===== config.mk =====
export PLATFORM = ihp-sg13g2
export DESIGN_NAME = signmag_accum25
export DESIGN_NICKNAME = d
export VERILOG_FILES = /design/src/rtl/signmag_accum25.sv
export SDC_FILE = /design/constraint.sdc
export NUM_CORES = 1
export LEC_CHECK = 0
export ABC_CLOCK_PERIOD_IN_PS = 3600
export BUFFER_PORTS_ARGS = -buffer_cell sg13g2_buf_2
export CAP_MARGIN = 20
export CORE_ASPECT_RATIO = 0.8
export CORE_MARGIN = 20
export CORE_UTILIZATION = 60
export DETAILED_ROUTE_END_ITERATION = 12
export GPL_TIMING_DRIVEN = 0
export MAX_ROUTING_LAYER = Metal4
export PLACE_DENSITY = 0.89
export REMOVE_ABC_BUFFERS = 1
export SETUP_SLACK_MARGIN = 0.02
export SLEW_MARGIN = 20
export SYNTH_ARGS = -nofsm -noshare
export SYNTH_HDL_FRONTEND = slang
export SYNTH_SLANG_ARGS = --single-unit

===== constraint.sdc =====
create_clock -name clk -period 3.6 [get_ports clk]
set_input_delay 0.72 -clock clk [delete_from_list [all_inputs] [get_ports clk]]
set_output_delay 0.72 -clock clk [all_outputs]
set_load 0.03 [all_outputs]

===== src/rtl/signmag_accum25.sv =====
// Sign-magnitude product accumulator: sums N_TERMS terms per window with
// 25-bit saturation and presents each window result through a valid/ready register.
module signmag_accum25 #(
    parameter int N_TERMS = 9,
    parameter int CNT_W   = 8
) (
    input  logic        clk,
    input  logic        rst_n,
    input  logic        in_valid,
    output logic        in_ready,
    input  logic        in_sign,
    input  logic [23:0] in_mag,
    output logic        out_valid,
    input  logic        out_ready,
    output logic [24:0] out_data,
    output logic        out_sat,
    output logic        busy
);

    typedef enum logic {IDLE, ACC} state_t;

    localparam logic [CNT_W-1:0] LAST = CNT_W'(N_TERMS - 1);

    state_t           state, state_nx;
    logic [24:0]      acc, acc_nx;
    logic [CNT_W-1:0] count, count_nx;
    logic             sat_acc, sat_acc_nx;
    logic             out_valid_nx, out_sat_nx;
    logic [24:0]      out_data_nx;

    logic        accept, closing;
    logic [24:0] term, s_sat;
    logic [25:0] s;
    logic        sat_hi, sat_lo, sat_now;

    assign in_ready = !out_valid || out_ready;
    assign accept   = in_valid && in_ready;
    assign busy     = (count != '0);

    // Negating a zero magnitude wraps back to zero, so no negative zero survives.
    assign term    = in_sign ? (~{1'b0, in_mag} + 25'd1) : {1'b0, in_mag};
    assign s       = {acc[24], acc} + {term[24], term};
    // The 26-bit sum fits in 25 bits exactly when its top two bits agree.
    assign sat_hi  = !s[25] && s[24];
    assign sat_lo  = s[25] && !s[24];
    assign sat_now = sat_hi || sat_lo;
    assign s_sat   = sat_hi ? 25'h0FFFFFF : (sat_lo ? 25'h1000000 : s[24:0]);

    assign closing = accept && ((N_TERMS == 1) || (state == ACC && count == LAST));

    always_comb begin
        state_nx     = state;
        acc_nx       = acc;
        count_nx     = count;
        sat_acc_nx   = sat_acc;
        out_valid_nx = out_valid;
        out_data_nx  = out_data;
        out_sat_nx   = out_sat;

        if (out_valid && out_ready)
            out_valid_nx = 1'b0;

        if (closing) begin
            out_valid_nx = 1'b1;
            out_data_nx  = s_sat;
            out_sat_nx   = sat_acc || sat_now;
            acc_nx       = '0;
            count_nx     = '0;
            sat_acc_nx   = 1'b0;
            state_nx     = IDLE;
        end else if (accept) begin
            acc_nx     = s_sat;
            count_nx   = count + 1'b1;
            sat_acc_nx = sat_acc || sat_now;
            state_nx   = ACC;
        end
    end

    always_ff @(posedge clk or negedge rst_n) begin
        if (!rst_n) begin
            state     <= IDLE;
            acc       <= '0;
            count     <= '0;
            sat_acc   <= 1'b0;
            out_valid <= 1'b0;
            out_data  <= '0;
            out_sat   <= 1'b0;
        end else begin
            state     <= state_nx;
            acc       <= acc_nx;
            count     <= count_nx;
            sat_acc   <= sat_acc_nx;
            out_valid <= out_valid_nx;
            out_data  <= out_data_nx;
            out_sat   <= out_sat_nx;
        end
    end

endmodule


==> results of run 1 <==
[power by group]
group | total [mW] | switching (mW) | internal, mW
clock network | 0.917 | 0.251 | 0.665
registers | 1.51 | 0.174 | 1.34
logic | 2.01 | 1.23 | 0.781
total | 4.44 | 1.66 | 2.79
[layout make-up]
cell class / count / area, um2 / share of cell area, %
Multi-Input combinational cell: 631 / 6640 / 55.2
Sequential cell: 62 / 3040 / 25.3
Timing Repair Buffer: 171 / 1400 / 11.6
Clock buffer: 17 / 749 / 6.23
Inverter: 36 / 198 / 1.64
Clock inverter: 2 / 10.9 / 0.0905
[layer usage]
metal | up-vias | track usage (%) | share of wire, %
Metal1 | 3088 | - | -
Metal5 | - | - | 0
Metal3 | 678 | 17.4 | 42
Metal2 | 3158 | 30.3 | 46
Metal4 | 0 | 1.35 | 13
[placed cells by master (no fill, tap or decap), types with 6 or more instances in the layout]
cell type	Yosys	final
buf_1	56	96
nor3_1	24	24
a221oi_1	22	22
nor2_1	63	63
or2_1	17	16
buf_2	12	73
a22oi_1	13	13
and4_1	8	8
xnor2_1	57	57
and2_1	20	20
nand4_1	13	13
a21o_1	25	25
dfrbpq_1	62	62
or3_1	7	7
buf_16	4	16
nand3_1	22	22
a21oi_1	54	53
or4_1	6	6
xor2_1	16	16
nor4_1	24	24
mux2_1	15	15
inv_1	35	37
nand2_1	62	62
nor4_2	8	8
nand3b_1	12	12
nor2b_1	11	11
o21ai_1	98	98
nand2b_1	23	23
[kinds of logic after synthesis]
family                    count (synthesis)
buffers and inverters                   118
and+or+nand+nor                         328
DFF                                      62
AOI/OAI and AO/OA                       215
xor gates and xnor gates                 73
muxes                                    15
[registers in the layout, summed over array words and instances, names as in the netlist]
| signal | count |
|---|---|
| out_sat | 1 |
| acc | 25 |
| sat_acc | 1 |
| out_data | 25 |
| state | 1 |
| count | 8 |
| out_valid | 1 |
[how the worst max path moves through the flow]
stage | startpoint | end | slack (ns) | cells after the start
floorplan | in_mag[0] | out_data[23] | 0.11 | 11
global placement | in_sign | out_data[23] | -1.25 | 12
detailed placement | in_sign | acc[8] | -0.88 | 19
CTS | in_mag[5] | acc[8] | 0.0006 | 18
global route | in_mag[0] | acc[8] | -0.04 | 19
finish | in_mag[1] | out_data[19] | 0.11 | 17
[metrics by stage]
step / utilization [%] / TNS (ns) / std cells
CTS: 70.0 / 0 / 902
detailed placement: 64.7 / -33.24 / 865
finish: 71.1 / 0 / 919
global route: 71.1 / -0.0581 / 919
global placement: 61.3 / -49.98 / 786
floorplan: - / 0 / 729
[worst min-delay path: cells and delay by family, from the launching register on]
kind	cells	cell delay, ns
AOI/OAI and AO/OA	1	0.05
and+or+nand+nor	1	0.04
DFF	1	0.17
[repair_timing]
action / CTS / global route
setup endpoints to repair: 52 / 51
gates resized for setup: 1 / 11
setup buffers: 18 / 19
pin swaps: 7 / 12
==> results.yml, run 1 <==
die:
  die_y_um: 160
  placement_rows: 30
  core_region_area_mm2: 0.0169
  design.die.area_mm2: 0.0303
  die_width_um: 190
  ioPinCount: 58
  initial_core_util_pct: 63.5
  tapCellCount: 0
synth:
  synth_comb_area_leader: "simple AND/OR/NAND/NOR gates"
  post_synth_most_frequent_cells: "o21ai_1 (98), nor2_1 (63), dfrbpq_1 (62), nand2_1 (62), xnor2_1 (57)"
  ys_ff_latch: 62
  synth.distinct_cells: 36
  ys_seq_area_share_pct: 28.3
  mapped_area_mm2: 0.0108
  synthesis_warnings: 1
  netlist.top_cell.by_area: "dfrbpq_1"
  post_synth_inst_count: 811
  synth_top_cell_area_share_pct: 28.3
  synth_mux_area_share_pct: 2.53
  synthSimpleGateAreaFrac_pct: 28.8
  synth_top_flop_cell: "dfrbpq_1"
  synth_most_common_cell: "o21ai_1"
  synth_area_per_cell_um2: 13.3
  leading_cell_types_by_total_area_after_synthesis: "dfrbpq_1 (28%), o21ai_1 (8.3%), xnor2_1 (7.7%), a21oi_1 (4.6%), nor2_1 (4.3%)"
  synth_compound_area_share_pct: 20.5
  yosys.area_share.xor_xnor_pct: 9.86
setup_path:
  cpMostUsedCell: "buf_1"
  r2r_cells: 14
  critPathSlowestCell: "nor4_2"
  crit_path_cell_trace: "buf_2 -> buf_1 -> or4_1 -> buf_1 -> buf_1 -> nor3_1 -> or3_1 -> a21oi_1 -> nor4_2 -> o21ai_1 -> a221oi_1 -> buf_2 -> mux2_1 -> nor4_1 -> xor2_1 -> a21oi_1 -> o21ai_1"
  worstReg2RegStart: "acc[9]"
  worst_setup_path_end_kind: "register"
  worst_path_largest_cell_delay_ns: 0.27
  worstSetupPathType: "primary input to register"
  worst-r2r-setup-slack_ns: 0.84
  arrival_ns: 3.65
  reg_to_reg_critical_path_endpoint: "out_data[19]"
  start_kind: "primary input"
  path_max_fanout: 8
  critPathBufInv: 5
  crit_required_ns: 3.76
  worst_path_dominant_cell_family: "simple AND/OR/NAND/NOR gates"
grt:
  largest_net_degree_at_the_start_of_global_routing: 17
  grt_pass1_wl_um: 42500
  grt_usage_pct: 16.5
  grt_antenna_before_repair: 0
  grt_overflow_total: 0
  first_global_vias: 6236
route:
  number_of_search_and_repair_iterations_in_the_first_detailed_routing_pass: 5
  route.layer.metal2.wl_um: 12700
  metal3WireLength_um: 11600
  wl_per_cell_um: 30.5
  postRouteAntennaNets: 0
  post_drt_via_cell_ratio: 7.53
  drc_errors: 0
  route.final.wire_length_um: 28000
  drt_iter0_markers: 944
  vias: 6924
  metal4_length_um: 3600
sta:
  maxClockFrequency_mhz: 287
  final.min_clock_period_ns: 3.49
  worst_max_slew_margin_expressed_relative_to_the_limit_pct: 85.0
  min_period_over_period_pct: 96.9
  finalHoldViolations: 0
  finClkSkew_ns: 0.00747
  worstMarginPinSlew_ns: 0.377
  setup_violations: 0
  timing_max_transition_violations_final: 0
  hold-worst-slack_ns: 0.295
  post-route-worst-setup-slack_ns: 0.113
  number_of_max_fanout_violations_in_the_final_report: 1
cts:
  clock_latency_ns: 0.29
  clock-root-buffer: "buf_8"
  cts_made_buffers: 17
  cts_max_path_buffers: 2
  clkSlewWorstSetupHoldPaths_ns: 0.03
  cts_htree_levels: 4
  clock-sinks: 62
  ctsHoldBuffers: 0
  cts_tree: "done"
outcome:
  failing_checks: "max-fanout violations"
  outcome: "finished with violations"
placed_design:
  gp_routability_congestion: 0.623
  dpl.hpwl_um: 20900
  placed_area_mm2: 0.0110
  dp_slack_ns: -0.879
  io_buffer_count: 57
final_layout:
  antenna_cells_inserted: 0
  finalNetCount: 948
  area.growth.synth_to_final_pct: 11.9
  fillerInstances: 760
  fin_area_mm2: 0.0120
  final_layout_size_suffix_gt1_share_pct: 12.0
worst_hold_path:
  hold_path_depth: 2
  min_path_type: "register to register"
  min-delay-start: "out_data[19]"
  whs_endpoint: "out_data[19]"
power_and_ir_drop:
  ir_drop_mv: 7.11
  sum_of_internal_switching_and_leakage_power_mw: 4.44
  total_leakage_power_nw: 396
  power_density_mw_per_mm2: 369
flow_run:
  timing.max_cap.violations: 0
Power figures use the tool's default switching activity.
==> run 2: changes to the inputs <==
Settings changed: CORE_ASPECT_RATIO 0.8 to default, CORE_UTILIZATION 60 to 40, PLACE_DENSITY 0.89 to 0.65.
==> results.yml, run 2 (synthesized netlist as in run 1, its figures left out) <==
die:
  ioPinCount: 58
  die_y_um: 204
  tapCellCount: 0
  placement_rows: 42
  design.die.area_mm2: 0.0416
  core_region_area_mm2: 0.0260
  die_width_um: 204
  initial_core_util_pct: 41.4
route:
  postRouteAntennaNets: 0
  drt_iter0_markers: 427
  vias: 5944
  wl_per_cell_um: 27.4
  drc_errors: 0
  route.final.wire_length_um: 24600
  number_of_search_and_repair_iterations_in_the_first_detailed_routing_pass: 4
  post_drt_via_cell_ratio: 6.61
worst_hold_path:
  min_path_type: "register to register"
  whs_endpoint: "count[7]"
  min-delay-start: "count[7]"
  hold_path_depth: 1
sta:
  worst_max_slew_margin_expressed_relative_to_the_limit_pct: 85.2
  setup_violations: 0
  maxClockFrequency_mhz: 294
  post-route-worst-setup-slack_ns: 0.203
  min_period_over_period_pct: 94.4
  number_of_max_fanout_violations_in_the_final_report: 1
  finClkSkew_ns: 0.0127
  finalHoldViolations: 0
  final.min_clock_period_ns: 3.40
  worstMarginPinSlew_ns: 0.371
  grt_setup_unrepaired: "yes"
  timing_max_transition_violations_final: 0
grt:
  grt_pass1_wl_um: 38400
  first_global_vias: 5989
  largest_net_degree_at_the_start_of_global_routing: 17
  grt_overflow_total: 0
  grt_antenna_before_repair: 0
  grt_usage_pct: 10.9
setup_path:
  worstSetupPathType: "primary input to register"
  reg_to_reg_critical_path_endpoint: "out_data[1]"
  crit_required_ns: 3.77
  worst-r2r-setup-slack_ns: 0.90
  crit_path_cell_trace: "buf_2 -> buf_1 -> nor4_2 -> buf_2 -> nand4_1 -> buf_2 -> buf_1 -> or4_1 -> a21oi_1 -> a21o_1 -> o21ai_1 -> a221oi_1 -> o21ai_1 -> o21ai_1 -> buf_1 -> buf_2 -> and2_1 -> nand3b_1 -> o21ai_1"
  path_max_fanout: 8
  worst_setup_path_end_kind: "register"
  worst_path_largest_cell_delay_ns: 0.28
  worstReg2RegStart: "acc[9]"
  critPathSlowestCell: "or4_1"
  arrival_ns: 3.56
  r2r_cells: 14
  start_kind: "primary input"
final_layout:
  reg_top3: "acc x25, out_data x25, count x8"
  antenna_cells_inserted: 0
  layout.cells.most_common_list: "o21ai_1 (98), buf_1 (81), buf_2 (69)"
  final_layout_size_suffix_gt1_share_pct: 12.1
  most_common_cell_after_layout_fill_and_taps_aside: "o21ai_1"
  finalNetCount: 928
  area.growth.synth_to_final_pct: 10.8
cts:
  cts_made_buffers: 17
  cts_tree: "done"
  clock_latency_ns: 0.30
  clock-root-buffer: "buf_8"
  cts_max_path_buffers: 2
  cts_htree_levels: 4
  clkSlewWorstSetupHoldPaths_ns: 0.03
  clock-sinks: 62
power_and_ir_drop:
  power_density_mw_per_mm2: 358
  sequentialPowerShare_pct: 35.1
  power_switching_mw: 1.51
  comb_power_share_pct: 43.1
  total_leakage_power_nw: 933
  sum_of_internal_switching_and_leakage_power_mw: 4.27
  switching_share_pct: 35.5
  power.internal_mw: 2.75
  ir_drop_mv: 6.39
  clockPowerShare_pct: 21.8
outcome:
  failing_checks: "max-fanout violations"
  outcome: "finished with violations"
placed_design:
  io_buffer_count: 57
  dpl.hpwl_um: 19100
  gp_routability_congestion: 0.626
  dp_slack_ns: -0.769
flow_run:
  timing.max_cap.violations: 0
## run 2: cell types whose count changed in the layout (fill, tap and decap cells not counted), sizes merged
cell  previous run  this run
buf            188       168
## run 2: power by group through the flow
| stage | combinational, mW | sequential (mW) | clock [mW] |
|---|---|---|---|
| 2_1_floorplan | 1.14 | 1.61 | 0 |
| 3_3_place_gp | 1.65 | 1.56 | 0 |
| 3_5_place_dp | 1.78 | 1.50 | 0 |
| 4_1_cts | 1.82 | 1.50 | 0.936 |
| 5_1_grt | 2.03 | 1.52 | 0.970 |
| 6_report | 1.84 | 1.50 | 0.929 |
## run 2: critical path, delay by kind of cell
| kind | cells | cell delay, ns |
|---|---|---|
| buffers and inverters | 7 | 1.02 |
| AND/OR/NAND/NOR | 5 | 0.86 |
| AO/OA/AOI/OAI | 7 | 0.94 |
## run 2: how the worst max path moves through the flow
stage / endpoint / cells past startpoint / from / slack [ns]
finish: acc[9] / 19 / in_mag[1] / 0.20
global route: out_data[19] / 19 / in_mag[0] / -0.01
CTS: out_data[19] / 19 / in_sign / 0.04
detailed placement: acc[9] / 18 / in_sign / -0.77
global placement: out_data[23] / 12 / in_sign / -1.52
floorplan: out_data[23] / 11 / in_mag[0] / 0.11
## run 2: layout make-up
class / instances / area, um2
fill: 1637 / 14100
multi-input combinational: 631 / 6680
sequential: 62 / 3040
timing repair buffer: 151 / 1230
clock buffer: 17 / 749
inverter: 36 / 198
clock inverter: 2 / 10.9
## run 2: per-stage QoR
step	cells	instance area (um2)	TNS [ns]	utilization, %	hold WS, ns
after floorplan	729	9860	0	-	0.260
after global placement	786	10400	-60.84	39.9	0.270
after detailed placement	863	10900	-34.75	42.1	0.278
after CTS	893	11800	0	45.4	0.282
after global routing	899	11900	-0.0119	45.8	0.298
final	899	11900	0	45.8	0.277
## run 2: repair_timing
item	in CTS	in global routing
setup buffers	11	8
pin swaps	7	5
gates resized for setup	4	10
hold buffers	0	0
endpoints found under the setup margin	52	46
## run 2: layer usage
layer | wire [um] | GRT usage, %
Metal3 | 11500 | 13.2
Metal2 | 12200 | 18.8
Metal5 | 0 | -
Metal4 | 926 | 0.106
